Note: the PDK is modified. The flow below ran on ASAP7 with modified .lib files, in which the cells' delays, pin capacitances and power were randomly rescaled. The results are therefore not those of the original ASAP7. The other PDK files (.lef, .gds, wire RC) are unchanged.

### config.mk
export PLATFORM = asap7
export DESIGN_NAME = reg_mux
export DESIGN_NICKNAME = d
export VERILOG_FILES = /design/src/rtl/reg_mux.sv
export SDC_FILE = /design/constraint.sdc
export NUM_CORES = 1
export LEC_CHECK = 0
export BUFFER_PORTS_ARGS = -buffer_cell BUFx2_ASAP7_75t_R
export CAP_MARGIN = 20
export CORE_UTILIZATION = 45
export CORNER = WC
export DETAILED_ROUTE_END_ITERATION = 10
export PLACE_DENSITY = 0.76
export SYNTH_ARGS = -nofsm -noshare
export SYNTH_HDL_FRONTEND = slang
export SYNTH_SLANG_ARGS = --single-unit
export WC_NLDM_LIB_FILES = /design/modified/asap7sc7p5t_AO_RVT_SS_nldm_211120.lib /design/modified/asap7sc7p5t_INVBUF_RVT_SS_nldm_220122.lib /design/modified/asap7sc7p5t_OA_RVT_SS_nldm_211120.lib /design/modified/asap7sc7p5t_SIMPLE_RVT_SS_nldm_211120.lib /design/modified/asap7sc7p5t_SEQ_RVT_SS_nldm_220123.lib
### constraint.sdc
# times in ps, capacitances in fF
create_clock -name clk -period 190 [get_ports clk]
set_input_delay 57 -clock clk [delete_from_list [all_inputs] [get_ports clk]]
set_output_delay 57 -clock clk [all_outputs]
set_load 1 [all_outputs]
### src/rtl/reg_mux.sv
// Parameterised N-to-1 selector with a registered output and a registered copy
// of the select value. Latency is one clock from an edge to out/out_port.
module reg_mux #(
  parameter int                   DATA_SIZE   = 4,
  parameter int                   SELECT_SIZE = 2,
  parameter logic [DATA_SIZE-1:0] RESET_VALUE = '0
) (
  input  logic                   clk,
  input  logic                   rst_n,
  input  logic                   en,
  input  logic [SELECT_SIZE-1:0] port,
  input  logic [DATA_SIZE-1:0]   in [2**SELECT_SIZE-1:0],
  output logic [DATA_SIZE-1:0]   out,
  output logic [SELECT_SIZE-1:0] out_port
);

  localparam int NUM_IN = 2**SELECT_SIZE;

  logic [DATA_SIZE-1:0]   sel_p0;
  logic [DATA_SIZE-1:0]   out_p1;
  logic [SELECT_SIZE-1:0] port_p1;

  // Stage p0: select the addressed word; every encoding of port maps to an input
  always_comb begin
    sel_p0 = in[0];
    for (int k = 1; k < NUM_IN; k++) begin
      if (port == SELECT_SIZE'(k)) sel_p0 = in[k];
    end
  end

  // Stage p1: capture on enable, asynchronous clear to the reset value
  always_ff @(posedge clk or negedge rst_n) begin
    if (!rst_n) begin
      out_p1  <= RESET_VALUE;
      port_p1 <= '0;
    end else if (en) begin
      out_p1  <= sel_p0;
      port_p1 <= port;
    end
  end

  assign out      = out_p1;
  assign out_port = port_p1;

endmodule

### asap7_excerpts/config.mk
# Some lines of asap7/config.mk
# A value set with ?= is a default, which the design's own settings replace.
export DONT_USE_CELLS          = *x1p*_ASAP7* *xp*_ASAP7*
export DONT_USE_CELLS          += SDF* ICG*
export IO_PLACER_H             ?= M4
export IO_PLACER_V             ?= M5
export PLACE_DENSITY ?= 0.60
export MIN_ROUTING_LAYER       ?= M2
export MIN_CLK_ROUTING_LAYER   ?= M4
export MAX_ROUTING_LAYER       ?= M7
### asap7_excerpts/tech.lef
# Some lines of asap7/lef/asap7_tech_1x_201209.lef
LAYER M2
  TYPE ROUTING ;
  DIRECTION HORIZONTAL ;
  WIDTH 0.018 ;
  PITCH 0.045 0.036 ;
END M2
LAYER M3
  TYPE ROUTING ;
  DIRECTION VERTICAL ;
  PITCH 0.036 ;
  WIDTH 0.018 ;
END M3
LAYER M4
  TYPE ROUTING ;
  DIRECTION HORIZONTAL ;
  PITCH 0.048 ;
  WIDTH 0.024 ;
END M4
LAYER M5
  TYPE ROUTING ;
  DIRECTION VERTICAL ;
  PITCH 0.048 ;
  WIDTH 0.024 ;
END M5
LAYER M6
  TYPE ROUTING ;
  DIRECTION HORIZONTAL ;
  PITCH 0.064 ;
  WIDTH 0.032 ;
END M6
LAYER M7
  TYPE ROUTING ;
  DIRECTION VERTICAL ;
  PITCH 0.064 ;
  WIDTH 0.032 ;
  TYPE ROUTING ;
  DIRECTION VERTICAL ;
END M7
# Some lines of asap7/lef/asap7sc7p5t_28_R_1x_220121a.lef
SITE asap7sc7p5t
  CLASS CORE ;
  SIZE 0.054 BY 0.270 ;
END asap7sc7p5t
### asap7_excerpts/setRC.tcl
# Some lines of asap7/setRC.tcl
# kohm/um and fF/um, for estimates until the routed wires are extracted.
set_layer_rc -layer M2 -resistance 4.62311E-02 -capacitance 1.84542E-01
set_layer_rc -layer M3 -resistance 3.63251E-02 -capacitance 1.53955E-01
set_layer_rc -layer M4 -resistance 2.03083E-02 -capacitance 1.89434E-01
set_layer_rc -layer M5 -resistance 1.93005E-02 -capacitance 1.71593E-01
set_layer_rc -layer M6 -resistance 1.18619E-02 -capacitance 1.76146E-01
set_layer_rc -layer M7 -resistance 1.25311E-02 -capacitance 1.47030E-01
set_wire_rc -signal -resistance 3.23151E-02 -capacitance 1.73323E-01
set_wire_rc -clock -resistance 5.13971E-02 -capacitance 1.44549E-01
### asap7_excerpts/modified/cells.lib
/* modified .lib: these are not the original PDK's values */
/* An excerpt, not the whole library; the values are the modified ones that the flow read. It holds,
   for a selection of cell families, the type with the most instances after synthesis of the first
   run. Some cells of the worst setup path after synthesis of the first run are included. Some of
   that path's arcs have their delay table, with only the index points near the path's slews and
   loads. Further tables are examples, with their first few index points only. All files have the
   units and conditions of the first. Other cells, attributes and tables are omitted. */
/* /design/modified/asap7sc7p5t_AO_RVT_SS_nldm_211120.lib (modified) */
library (asap7sc7p5t_AO_RVT_SS_nldm_211120) {
  delay_model : table_lookup;
  capacitive_load_unit (1,ff);
  leakage_power_unit : "1pW";
  time_unit : "1ps";
  voltage_unit : "1V";
  nom_voltage : 0.63;
  lu_table_template (delay_template_7x7_x1) {
    variable_1 : input_net_transition;
    variable_2 : total_output_net_capacitance;
  }
  power_lut_template (power_template_7x7_x1) {
    variable_1 : input_transition_time;
    variable_2 : total_output_net_capacitance;
  }
  cell (AO211x2_ASAP7_75t_R) {
    area : 0.23328;
    leakage_power () {
      value : 2639.48;
    }
    pin (Y) {
      direction : output;
      function : "(A1 * A2) + (B) + (C)";
      timing () {
        related_pin : "A1";
        timing_sense : positive_unate;
        timing_type : combinational;
        cell_rise (delay_template_7x7_x1) {
          index_1 ("10, 20, 40");
          index_2 ("1.44, 2.88");
          values ( \
            "35.3522, 40.7909", \
            "38.0635, 43.4975", \
            "44.121, 49.4611" \
          );
        }
      }
      internal_power () {
        related_pin : "C";
        when : "(!A1 * !A2 * !B)";
        rise_power (power_template_7x7_x1) {
          index_1 ("5, 10");
          index_2 ("1.44, 2.88");
          values ( \
            "0.171906, 0.179766", \
            "0.166117, 0.174089" \
          );
        }
      }
    }
    pin (A1) {
      direction : input;
      capacitance : 0.725448;
    }
    pin (A2) {
      direction : input;
      capacitance : 0.682821;
    }
    pin (B) {
      direction : input;
      capacitance : 0.660482;
    }
    pin (C) {
      direction : input;
      capacitance : 0.694647;
    }
  }
  cell (AO31x2_ASAP7_75t_R) {
    area : 0.23328;
    pin (Y) {
      direction : output;
      function : "(A1 * A2 * A3) + (B)";
      timing () {
        related_pin : "A2";
        timing_sense : positive_unate;
        timing_type : combinational;
        cell_rise (delay_template_7x7_x1) {
          index_1 ("10, 20");
          index_2 ("1.44, 2.88, 5.76");
          values ( \
            "27.8627, 32.9479, 41.8507", \
            "30.0575, 35.1419, 44.0247" \
          );
        }
      }
    }
    pin (A1) {
      direction : input;
      capacitance : 0.881371;
    }
    pin (A2) {
      direction : input;
      capacitance : 0.818901;
    }
    pin (A3) {
      direction : input;
      capacitance : 0.810879;
    }
    pin (B) {
      direction : input;
      capacitance : 0.738929;
    }
  }
}
/* /design/modified/asap7sc7p5t_INVBUF_RVT_SS_nldm_220122.lib (modified) */
library (asap7sc7p5t_INVBUF_RVT_SS_nldm_211120) {
  lu_table_template (delay_template_7x7_x1) {
    variable_1 : input_net_transition;
    variable_2 : total_output_net_capacitance;
  }
  cell (BUFx12f_ASAP7_75t_R) {
    area : 0.26244;
    leakage_power () {
      value : 12560.1;
    }
    pin (Y) {
      direction : output;
      function : "A";
      timing () {
        related_pin : "A";
        timing_sense : positive_unate;
        timing_type : combinational;
        cell_fall (delay_template_7x7_x1) {
          index_1 ("5, 10, 20");
          index_2 ("5.76, 11.52");
          values ( \
            "13.0305, 14.9507", \
            "14.0242, 15.933", \
            "15.9826, 17.8971" \
          );
        }
      }
    }
    pin (A) {
      direction : input;
      capacitance : 1.89294;
    }
  }
  cell (INVx1_ASAP7_75t_R) {
    area : 0.04374;
    leakage_power () {
      value : 388.937;
    }
    pin (Y) {
      direction : output;
      function : "!A";
    }
    pin (A) {
      direction : input;
      capacitance : 0.601917;
    }
  }
  cell (INVx4_ASAP7_75t_R) {
    area : 0.08748;
    pin (Y) {
      direction : output;
      function : "!A";
      timing () {
        related_pin : "A";
        timing_sense : negative_unate;
        timing_type : combinational;
        cell_rise (delay_template_7x7_x1) {
          index_1 ("5, 10, 20");
          index_2 ("2.88, 5.76");
          values ( \
            "8.18499, 12.3941", \
            "9.78428, 13.908", \
            "12.7719, 17.1449" \
          );
        }
      }
    }
    pin (A) {
      direction : input;
      capacitance : 2.25778;
    }
  }
}
/* /design/modified/asap7sc7p5t_SIMPLE_RVT_SS_nldm_211120.lib (modified) */
library (asap7sc7p5t_SIMPLE_RVT_SS_nldm_211120) {
  lu_table_template (delay_template_7x7_x1) {
    variable_1 : input_net_transition;
    variable_2 : total_output_net_capacitance;
  }
  power_lut_template (power_template_7x7_x1) {
    variable_1 : input_transition_time;
    variable_2 : total_output_net_capacitance;
  }
  cell (AND2x4_ASAP7_75t_R) {
    area : 0.1458;
    leakage_power () {
      value : 5465.47;
    }
    pin (Y) {
      direction : output;
      function : "(A * B)";
      timing () {
        related_pin : "A";
        timing_sense : positive_unate;
        timing_type : combinational;
        cell_rise (delay_template_7x7_x1) {
          index_1 ("5, 10, 20");
          index_2 ("2.88, 5.76");
          values ( \
            "24.6527, 29.7205", \
            "25.9267, 30.981", \
            "28.2641, 33.3153" \
          );
        }
      }
      internal_power () {
        related_pin : "B";
        rise_power (power_template_7x7_x1) {
          index_1 ("5, 10, 20");
          index_2 ("2.88, 5.76");
          values ( \
            "0.275391, 0.287227", \
            "0.271369, 0.282827", \
            "0.264664, 0.274656" \
          );
        }
      }
    }
    pin (A) {
      direction : input;
      capacitance : 1.02904;
    }
    pin (B) {
      direction : input;
      capacitance : 0.988063;
    }
  }
  cell (NOR2x1_ASAP7_75t_R) {
    area : 0.08748;
    leakage_power () {
      value : 946.771;
    }
    pin (Y) {
      direction : output;
      function : "(!A * !B)";
      timing () {
        related_pin : "A";
        timing_sense : negative_unate;
        timing_type : combinational;
        cell_rise (delay_template_7x7_x1) {
          index_1 ("5, 10, 20");
          index_2 ("0.72, 1.44, 2.88");
          values ( \
            "9.34295, 12.4585, 18.6216", \
            "10.4365, 13.5751, 19.7636", \
            "12.3295, 15.4916, 21.7177" \
          );
        }
      }
    }
    pin (A) {
      direction : input;
      capacitance : 0.789772;
    }
    pin (B) {
      direction : input;
      capacitance : 0.802749;
    }
  }
  cell (TIEHIx1_ASAP7_75t_R) {
    area : 0.04374;
    leakage_power () {
      value : 0.767394;
    }
    pin (H) {
      direction : output;
      function : "1";
    }
  }
}
/* /design/modified/asap7sc7p5t_SEQ_RVT_SS_nldm_220123.lib (modified) */
library (asap7sc7p5t_SEQ_RVT_SS_nldm_220123) {
  lu_table_template (delay_template_7x7) {
    variable_1 : input_net_transition;
    variable_2 : total_output_net_capacitance;
  }
  power_lut_template (passive_power_template_7x1) {
    variable_1 : input_transition_time;
  }
  cell (DFFASRHQNx1_ASAP7_75t_R) {
    area : 0.37908;
    leakage_power () {
      value : 3924.3;
    }
    pin (QN) {
      direction : output;
      function : "IQN";
      timing () {
        related_pin : "CLK";
        timing_sense : non_unate;
        timing_type : rising_edge;
        cell_rise (delay_template_7x7) {
          index_1 ("5, 10, 20");
          index_2 ("0.72, 1.44, 2.88");
          values ( \
            "45.2467, 50.1251, 58.2146", \
            "46.3519, 51.2392, 59.3263", \
            "48.5828, 53.4748, 61.563" \
          );
        }
      }
    }
    pin (CLK) {
      direction : input;
      capacitance : 0.555497;
      internal_power () {
        when : "(!D * !RESETN * !SETN * !QN)";
        rise_power (passive_power_template_7x1) {
          index_1 ("5, 10, 20");
          values ( \
            "0.267458, 0.265477, 0.26234" \
          );
        }
      }
    }
    pin (D) {
      direction : input;
      capacitance : 0.675598;
    }
    pin (RESETN) {
      direction : input;
      capacitance : 0.901152;
    }
    pin (SETN) {
      direction : input;
      capacitance : 1.3138;
    }
    ff (IQN,IQNN) {
      clear : "!SETN";
      clocked_on : "CLK";
      next_state : "!D";
      preset : "!RESETN";
    }
  }
}
The following results are with the modified .lib, not the original.
# Word-level counts from Yosys, hierarchy flattened
# Cells that the tools add are included.
dict set report word_totals {
  regBits 6
  word_cells 8
  in_bits 21
}
dict set report op_classes {
  mux 3
  n_eq_ne 3
}
# cell n
set op_table {}
lappend op_table {{$mux 4} 3}
lappend op_table {{$eq 2x2->1 const B} 2}
lappend op_table {{$eq 2x1->1 const B} 1}

# Longest topological paths before layout
# Gate-level depths: netlist of the first run.
dict set report depth {
  ltp_word 4
  depth_mapped 4
}

# Worst setup path before layout of the first run
# OpenSTA, ideal clock, no wires.
dict set report synth_timing {
  path_type {input-to-reg}
  from {input port[1]}
  to {register out_p1[0], in the netlist out[0]}
  setup_time_ps 20.5
  path_buffers 1
  t_required_ps 169.5
  arrival_time_ps 146.5
  path_stages 4
  path_slack_ps 23.0
  path_cell_list {BUFx12f > INVx4 > AO211x2 > AO31x2}
}
dict set report synth_via {
  elab_chain_cells 4
}
# item line
set synth_rtl {}
lappend synth_rtl {{start, declared} 11} ;# input logic [SELECT_SIZE-1:0] port,
lappend synth_rtl {{$eq 2x1->1} 27} ;# if (port == SELECT_SIZE'(k)) sel_p0 = in[k];
lappend synth_rtl {{$mux 4 (2 in a row)} 27}
lappend synth_rtl {{$mux 4 (*)} 27}
lappend synth_rtl {{end signal, assigned} 37} ;# out_p1 <= sel_p0;
lappend synth_rtl {{end, declared} 20} ;# logic [DATA_SIZE-1:0] out_p1;
# Every way passes the cells marked *; elsewhere a longest branch is shown, timed or not.
# A chain may end at the register's enable or synchronous reset.

# Worst setup path after layout of the first run
dict set report layout_timing {
  from {register out_p1[2], in the netlist out[2]}
  to {output out[2]}
}
# item line
set layout_lines {}
lappend layout_lines {{end, declared} 13} ;# output logic [DATA_SIZE-1:0] out,
# No word-level cell between the ends.

# Cells and area after synthesis of the first run, for the excerpt's cell types
# cell_type n total_area_um2
set synth_cells_by_type {}
lappend synth_cells_by_type {AO211x2 8 1.866}
lappend synth_cells_by_type {AND2x4 8 1.166}
lappend synth_cells_by_type {INVx1 7 0.306}
lappend synth_cells_by_type {DFFASRHQNx1 6 2.274}
lappend synth_cells_by_type {NOR2x1 6 0.525}
lappend synth_cells_by_type {AO31x2 4 0.933}
lappend synth_cells_by_type {BUFx12f 1 0.262}
lappend synth_cells_by_type {INVx4 1 0.087}
lappend synth_cells_by_type {TIEHIx1 1 0.044}
lappend synth_cells_by_type {{other types (2)} 3 0.248}
lappend synth_cells_by_type {{all cells} 45 7.713}

# Slew, load and delay along the worst setup path after synthesis of the first run
# OpenSTA, ideal clock, no wires.
dict set report synth_launch {
  path_type {input-to-reg}
  port_arrival_ps 57.0
}
# cell_type arc edges input_transition_ps fanout load_cap_fF arc_delay_ps t_out_ps
set synth_arcs {}
lappend synth_arcs {BUFx12f {A to Y} {fall to fall} 0.0 10 10.76 13.7 70.7}
lappend synth_arcs {INVx4 {A to Y} {fall to rise} 9.5 8 5.74 13.7 84.4}
lappend synth_arcs {AO211x2 {A1 to Y} {rise to rise} 20.4 1 0.82 35.9 120.3}
lappend synth_arcs {AO31x2 {A2 to Y} {rise to rise} 14.7 1 0.68 26.2 146.5}
dict set report synth_path_end {
  arrival_time_ps 146.5
  t_required_ps 169.5
  path_slack_ps 23.0
}

The following results are with the modified .lib, not the original.
==> reports/results.ini, run 1 <==
[run_status]
status = complete, no violations

[die]
die_h_microns = 6.14
die_w_microns = 6.14
start_util = 0.464
rows = 15
die_area_sq_um = 37.7
io_pins = 27
placeableCoreArea_sq_um = 16.6

[global_route]
grt_usage = 0.0481
grt_pass1_vias = 544
grt_max_degree = 13
grt_pass1_wl_microns = 210
grt_overflow_total = 0

[min_path]
hold_class = in2async

[critical_path]
crit_fanout = 2
worstPathArrival_ps = 113
crit_type = reg2out
slowest_delay_ps = 57
startpoint_type = flip-flop
worstSetupEndpointType = primary output
crit_family = flip-flops
required_ps = 133
crit_slowest_cell = DFFASRHQNx1
critical_path_buf_inv_count = 2
path_cells = INVx1 > BUFx2

[timing]
hold_violations = 0
worstMarginPinSlew_ps = 50.8
setup_viol = 0
fin_tns_setup_ps = 0
relSlewSlack = 0.841
max_freq_ghz = 5.88
slew_violations = 0
finalCritPeriodShare = 0.895
skew_ps = 0
fin_crit_ps = 170
rsz0062_at_grt = false
holdWs_ps = 28.1

[yosys]
avgSynthCellArea_sq_um = 0.171
synth_comb_area_leader = compound AO/OA/AOI/OAI gates
yosys.area_share.adder = 0
yosys_warnings = 1
synth_cell_type_count = 11
syn-cell-area_sq_um = 7.71
postSynthCellCount = 45
synth-simple-area-share = 0.219
synth_xor_xnor_area_share = 0
synth_compound_area_frac = 0.386
ys_seq_area_frac = 0.295
ys_seq_elements = 6

[routing]
via_per_inst = 4.49
first_pass_iters = 1
route.detailed.drc = 0
ant_nets = 0
vias = 485
wl_microns = 122
drt_iter0_drc = 0
wire_per_inst_microns = 1.13

[power_and_ir_drop]
pwr-share-comb = 0.355
p_int_mw = 0.0715
peakVddDrop_v = 0.00267
p_leak_nw = 103
pwr-share-clk = 0.266
seq_power_share = 0.379
switchingPower_mw = 0.0258
switching_share = 0.265
p_per_area_mw_per_mm2 = 9120
total_power_mw = 0.0973

[final_layout]
fin_nets = 101
layout_common_cells = BUFx2 (29), AND2x4 (8), AO211x2 (8)
layout.cells.non_filler = 108
final_common_cell = BUFx2
area.growth.synth_to_final_pct = 38.4
final_layout_size_suffix_gt1_frac = 0.654
n_fill_cell = 112
antenna-diode-count = 0

[clock_network]
ctsResizeCount = 0
clk_latency_ps = 28
cts-root-buf = BUFx2
clk_pin_slew_worst_paths_ps = 12
cts_max_path_buffers = 2
cts_hold_buf = 0
cts_tree = done
cts_inserted_buffers = 3
cts_setup_buffers = 0
h-tree-depth = 1
cts.sinks = 6

[placement]
dp_hpwl_microns = 111
globalplace.congestion = 0.473
dpl.cell_count = 105
io_buffers = 26

[flow_run]
max-cap-violations = 0

## sequential cells by signal, summed over array words and instances, names as in the netlist
name      cells
out           4
out_port      2
## final timing paths
check | start | depth (start not counted) | slack [ps] | to
max reg2reg | out[3] | 2 | 70 | out[3]
max | out[2] | 2 | 20 | out[2]
max in group asynchronous | rst_n | 1 | 152 | out[3]
min reg2reg | out[0] | 2 | 66 | out[0]
min | rst_n | 1 | 28 | out_port[0]
min in group clk | out[0] | 2 | 66 | out[0]
## layer usage
| metal | up-vias | wire length (microns) | GRT usage |
|---|---|---|---|
| M1 | 210 | - | - |
| M2 | 233 | 35 | 0.0730 |
| M3 | 30 | 57 | 0.0946 |
| M4 | 12 | 19 | 0.0296 |
| M5 | 0 | 10 | 0.0425 |
| M6 | 0 | 0 | 0 |
| M7 | - | 0 | 0 |
## power groups by stage
stage | registers [mW] | logic [mW] | clock network (mW)
floorplan | 0.0369 | 0.0234 | 0
global placement | 0.0370 | 0.0346 | 0
detailed placement | 0.0372 | 0.0349 | 0
CTS | 0.0369 | 0.0349 | 0.0261
global route | 0.0370 | 0.0361 | 0.0277
finish | 0.0369 | 0.0345 | 0.0259
## synth_stat cells
master,instances,area (sq um)
AND2x4,8,1.17
AO211x2,8,1.87
INVx1,7,0.306
DFFASRHQNx1,6,2.27
NOR2x1,6,0.525
AO31x2,4,0.933
AO21x1,2,0.175
BUFx12f,1,0.262
BUFx2,1,0.0729
INVx4,1,0.0875
TIEHIx1,1,0.0437
## final cells by class
class / count / area (sq um) / area share
Inverter: 8 / 0.394 / 0.0369
Timing Repair Buffer: 27 / 1.98 / 0.186
Tie cell: 6 / 0.262 / 0.0246
Multi-Input combinational cell: 28 / 4.67 / 0.437
Sequential cell: 6 / 2.27 / 0.213
Tap cell: 30 / 0.875 / 0.0820
Clock buffer: 3 / 0.219 / 0.0205
## per-stage QoR
step	instance area, sq um	util	setup WS [ps]
2_1_floorplan	7.93	-	23.0
3_3_place_gp	10.5	0.629	-4.23
3_5_place_dp	10.5	0.629	-7.52
4_1_cts	10.7	0.642	19.4
5_1_grt	10.7	0.642	14.7
6_report	10.7	0.642	20.0
## kinds of logic (layout without fill, tap and decap cells)
kind of cell / after synthesis / count (layout)
AND/OR/NAND/NOR: 14 / 14
buffers and inverters: 10 / 38
other: 1 / 6
AO/OA/AOI/OAI: 14 / 14
flip-flops: 6 / 6
(Power assumes the default switching activity.)
==> inputs of run 2 (changes only) <==
BUFFER_PORTS_ARGS = unset   (was -buffer_cell BUFx2_ASAP7_75t_R)
DONT_BUFFER_PORTS = 1   (was unset)
PLACE_DENSITY = unset   (was 0.76)
The following results are with the modified .lib, not the original.
==> reports/results.ini, run 2 (synthesis gave the netlist of run 1 again) <==
[clock_network]
ctsResizeCount = 0
cts_inserted_buffers = 3
cts_max_path_buffers = 2
clk_latency_ps = 27
clk_pin_slew_worst_paths_ps = 11
cts.sinks = 6
cts_hold_buf = 0
cts_setup_buffers = 0
h-tree-depth = 1
cts_tree = done
cts-root-buf = BUFx2

[die]
io_pins = 27
die_w_microns = 6.14
start_util = 0.464
rows = 15
die_h_microns = 6.14
placeableCoreArea_sq_um = 16.6
die_area_sq_um = 37.7

[routing]
route.detailed.drc = 0
vias = 367
wl_m3_microns = 37
ant_nets = 0
m4_length_microns = 28
wl_m2_microns = 36
via_per_inst = 4.53
first_pass_iters = 2
drt_iter0_drc = 6
wire_per_inst_microns = 1.35
wl_microns = 109

[power_and_ir_drop]
peakVddDrop_v = 0.00244
p_per_area_mw_per_mm2 = 9560
total_power_mw = 0.0831
p_int_mw = 0.0634
switchingPower_mw = 0.0196
switching_share = 0.236
pwr-share-comb = 0.250
pwr-share-clk = 0.306
seq_power_share = 0.445
p_leak_nw = 73.9

[timing]
fin_tns_setup_ps = 0
slew_violations = 0
finalCritPeriodShare = 0.843
worstMarginPinSlew_ps = 42.6
max_freq_ghz = 6.24
skew_ps = 0
hold_violations = 0
rsz0062_at_grt = false
relSlewSlack = 0.867
holdWs_ps = 10.8
setup_viol = 0
fin_crit_ps = 160

[placement]
dpl.cell_count = 78
io_buffers = 0
globalplace.congestion = 0.517
dp_hpwl_microns = 101

[critical_path]
crit_slowest_cell = DFFASRHQNx1
r2r-end = out[0]
r2r-start = out[0]
critical_path_buf_inv_count = 1
startpoint_type = flip-flop
crit_family = flip-flops
rrSetupSlack_ps = 70
slowest_delay_ps = 57
worstSetupEndpointType = primary output
required_ps = 133
crit_type = reg2out
r2r_cells = 2
crit_fanout = 2
worstPathArrival_ps = 103
path_cells = INVx1

[final_layout]
finalCoreUtilization = 0.523
fin_nets = 74
layout.cells.non_filler = 81
largest_register_ffs = 4
n_fill_cell = 93
final_layout_size_suffix_gt1_frac = 0.471
layout_common_cells = AND2x4 (8), AO211x2 (8), INVx1 (7)
final-seq-area_sq_um = 2.27
multi_input_area_sq_um = 4.67
antenna-diode-count = 0
area.growth.synth_to_final_pct = 12.7

[global_route]
grt_pass1_vias = 413
grt_usage = 0.0407
grt_overflow_total = 0
grt_max_degree = 13
grt_pass1_wl_microns = 183

[min_path]
hold_class = in2async

[flow_run]
max-cap-violations = 0

[run_status]
status = complete, no violations

run 2: changes by cell type in the layout (fill, tap and decap cells not counted), sizes merged:
cell / previous run / this run
BUF: 30 / 3
run 2: cell type report:
| type | count | area share |
|---|---|---|
| clock buffer | 3 | 0.0252 |
| inverter | 8 | 0.0453 |
| multi-input combinational | 28 | 0.537 |
| sequential | 6 | 0.262 |
| tap | 30 | 0.101 |
| tie | 6 | 0.0302 |
run 2: how the worst max path moves through the flow:
stage                      from           to  slack (ps)  cells after the start
floorplan               port[1]       out[0]          23                      4
global placement        port[0]       out[2]          29                      3
detailed placement      port[0]       out[0]          27                      3
CTS                      out[0]       out[0]          29                      1
global route        out_port[1]  out_port[1]          25                      1
finish                   out[0]       out[0]          30                      1
run 2: per-stage QoR:
| stage | instance area, sq um | setup WS [ps] |
|---|---|---|
| after CTS | 8.69 | 28.6 |
| after detailed placement | 8.47 | 26.7 |
| after global routing | 8.69 | 25.1 |
| final | 8.69 | 29.8 |
| after global placement | 8.47 | 29.1 |
| after floorplan | 7.93 | 23.0 |
run 2: power by group through the flow:
stage               clock network (mW)  logic, mW  registers (mW)
global placement                     0     0.0208          0.0372
finish                          0.0254     0.0207          0.0369
floorplan                            0     0.0234          0.0369
global route                    0.0273     0.0217          0.0372
CTS                             0.0256     0.0209          0.0370
detailed placement                   0     0.0209          0.0373
run 2: layer usage:
layer | GRT usage | vias up | share of wire
M7 | 0 | - | 0
M6 | 0 | 0 | 0
M5 | 0.0279 | 0 | 0.055
M4 | 0.0485 | 5 | 0.26
M3 | 0.0589 | 30 | 0.34
M2 | 0.0730 | 176 | 0.33
M1 | - | 156 | -
==> inputs of run 3 (changes only) <==
ABC_AREA = 1   (was unset)
clock period = 140 ps   (was 190 ps; I/O delays follow)
The following results are with the modified .lib, not the original.
==> reports/results.ini, run 3 <==
[critical_path]
crit_fanout = 2
worstPathArrival_ps = 99
crit_type = reg2out
critical_path_buf_inv_count = 1
crit_slowest_cell = DFFASRHQNx1
crit_family = flip-flops
required_ps = 98
slowest_delay_ps = 55
path_cells = INVx2
startpoint_type = flip-flop
worstSetupEndpointType = primary output

[routing]
via_per_inst = 4.76
route.detailed.drc = 0
wire_per_inst_microns = 1.24
ant_nets = 0
vias = 486
wl_microns = 126
first_pass_iters = 2
drt_iter0_drc = 1

[clock_network]
clk_pin_slew_worst_paths_ps = 12
cts-root-buf = BUFx2
cts_inserted_buffers = 3
cts_tree = done
cts.sinks = 6
clk_latency_ps = 27
h-tree-depth = 1
cts_max_path_buffers = 2

[power_and_ir_drop]
peakVddDrop_v = 0.00324
p_per_area_mw_per_mm2 = 13300
p_leak_nw = 56.6

[final_layout]
finalCoreUtilization = 0.576
antenna-diode-count = 0
final_common_cell = INVx1
final_layout_size_suffix_gt1_frac = 0.230
fin_nets = 97
n_fill_cell = 90
final-seq-area_sq_um = 2.27
multi_input_area_sq_um = 3.97
layout_common_cells = INVx1 (14), NOR2x1 (13), AOI21x1 (6), DFFASRHQNx1 (6), TIEHIx1 (6)
largest_register_ffs = 4
design_area_sq_um = 8.82
area.growth.synth_to_final_pct = 15.5

[yosys]
postSynthCellCount = 65
synth-simple-area-share = 0.324
syn-cell-area_sq_um = 7.64
async_flop_share = 1.00
yosys.area_share.adder = 0.0172
synthTopCellsByArea = DFFASRHQNx1 (30%), NOR2x1 (15%), INVx1 (10%)
yosys_warnings = 1
synth_top_area_cell = DFFASRHQNx1
synth_comb_area_leader = simple AND/OR/NAND/NOR gates
avgSynthCellArea_sq_um = 0.118
yosysMostFrequentCell = INVx1
synth_cell_type_count = 18
synth_ff_type = DFFASRHQNx1
synth_compound_area_frac = 0.177
synth_xor_xnor_area_share = 0
ys_seq_area_frac = 0.298
synth_commonest_cells = INVx1 (18), NOR2x1 (13), AOI21x1 (6), DFFASRHQNx1 (6), NOR3x1 (4)
ys_seq_elements = 6
synth_top_area_share = 0.298

[placement]
dp_hpwl_microns = 112
globalplace.congestion = 0.494
placed_area_sq_um = 8.30
pre_cts_ws_ps = 9.47
io_buffers = 0

[global_route]
grt_usage = 0.0497
grt_overflow_total = 0
grt_pass1_vias = 538
grt_pass1_wl_microns = 215
grt_max_degree = 11

[run_status]
status = complete, but fails checks
violations = negative setup slack

[timing]
max_freq_ghz = 7.11
finalCritPeriodShare = 1.00
fin_tns_setup_ps = -0.552
skew_ps = 0
fin_crit_ps = 141
hold_violations = 0
rsz0062_at_grt = true
fin_ws_ps = -0.552
worstMarginPinSlew_ps = 39.7
relSlewSlack = 0.876
slew_violations = 0
setup_viol = 1
holdWs_ps = 14.1

[min_path]
hold_class = in2async

[die]
io_pins = 27
die_w_microns = 6.12
die_area_sq_um = 37.5
start_util = 0.499
die_h_microns = 6.12
rows = 14
placeableCoreArea_sq_um = 15.3

[flow_run]
max-cap-violations = 0

-- run 3: changes by cell type after synthesis, moves of 2 or more --
cell | before | now
NOR2x1 | 6 | 13
AO211x2 | 8 | 0
AOI21x1 | 0 | 6
OAI21x1 | 0 | 2
AO31x2 | 4 | 0
AND2x4 | 8 | 0
INVx1 | 7 | 18
NOR3x1 | 0 | 4
NAND2x2 | 0 | 2
NAND2x1 | 0 | 3
-- run 3: per-layer routing --
metal / track usage / wire, microns / vias up
M1: - / - / 202
M2: 0.0870 / 39 / 231
M3: 0.0845 / 51 / 38
M4: 0.0354 / 22 / 15
M5: 0.0437 / 12 / 0
M6: 0 / 0 / 0
M7: 0 / 0 / -
-- run 3: cell families after synthesis --
group / after synthesis
fa+ha+maj: 1
flops: 6
other cells: 1
compound gates: 12
simple gates: 23
buf+inv: 22
-- run 3: final cells by class --
class	count	area share
multi-input cells	36	0.450
tie cells	6	0.0298
inverters	20	0.117
flip-flops and latches	6	0.258
repair buffers	3	0.0281
clock buffers	3	0.0248
well taps	28	0.0926
-- run 3: what timing repair did --
action,4_1_cts,5_1_grt
hold endpoints to repair,6,0
resized for setup,4,0
hold buffers,1,0
setup endpoints to repair,6,6
setup buffers,2,0
-- run 3: metrics by stage --
stage,total power [mW],cells
floorplan,0.0817,70
global placement,0.0794,96
detailed placement,0.0795,96
CTS,0.119,102
global route,0.122,102
finish,0.118,102
-- run 3: path summary, 6_finish.rpt --
kind	slack, ps	end	from	cells past startpoint
min	14	out[1]	rst_n	1
max reg2reg	23	out_port[0]	out_port[0]	3
max in group asynchronous	116	out[3]	rst_n	1
max	-0.6	out[3]	out[3]	1
min reg2reg	65	out[2]	out[2]	3
min in group clk	20	out[2]	en	2
-- run 3: power by group --
group | internal (mW) | switching (mW) | total, mW
Combinational | 0.0156 | 0.0165 | 0.0321
Clock | 0.0200 | 0.0147 | 0.0347
Sequential | 0.0485 | 0.00228 | 0.0508
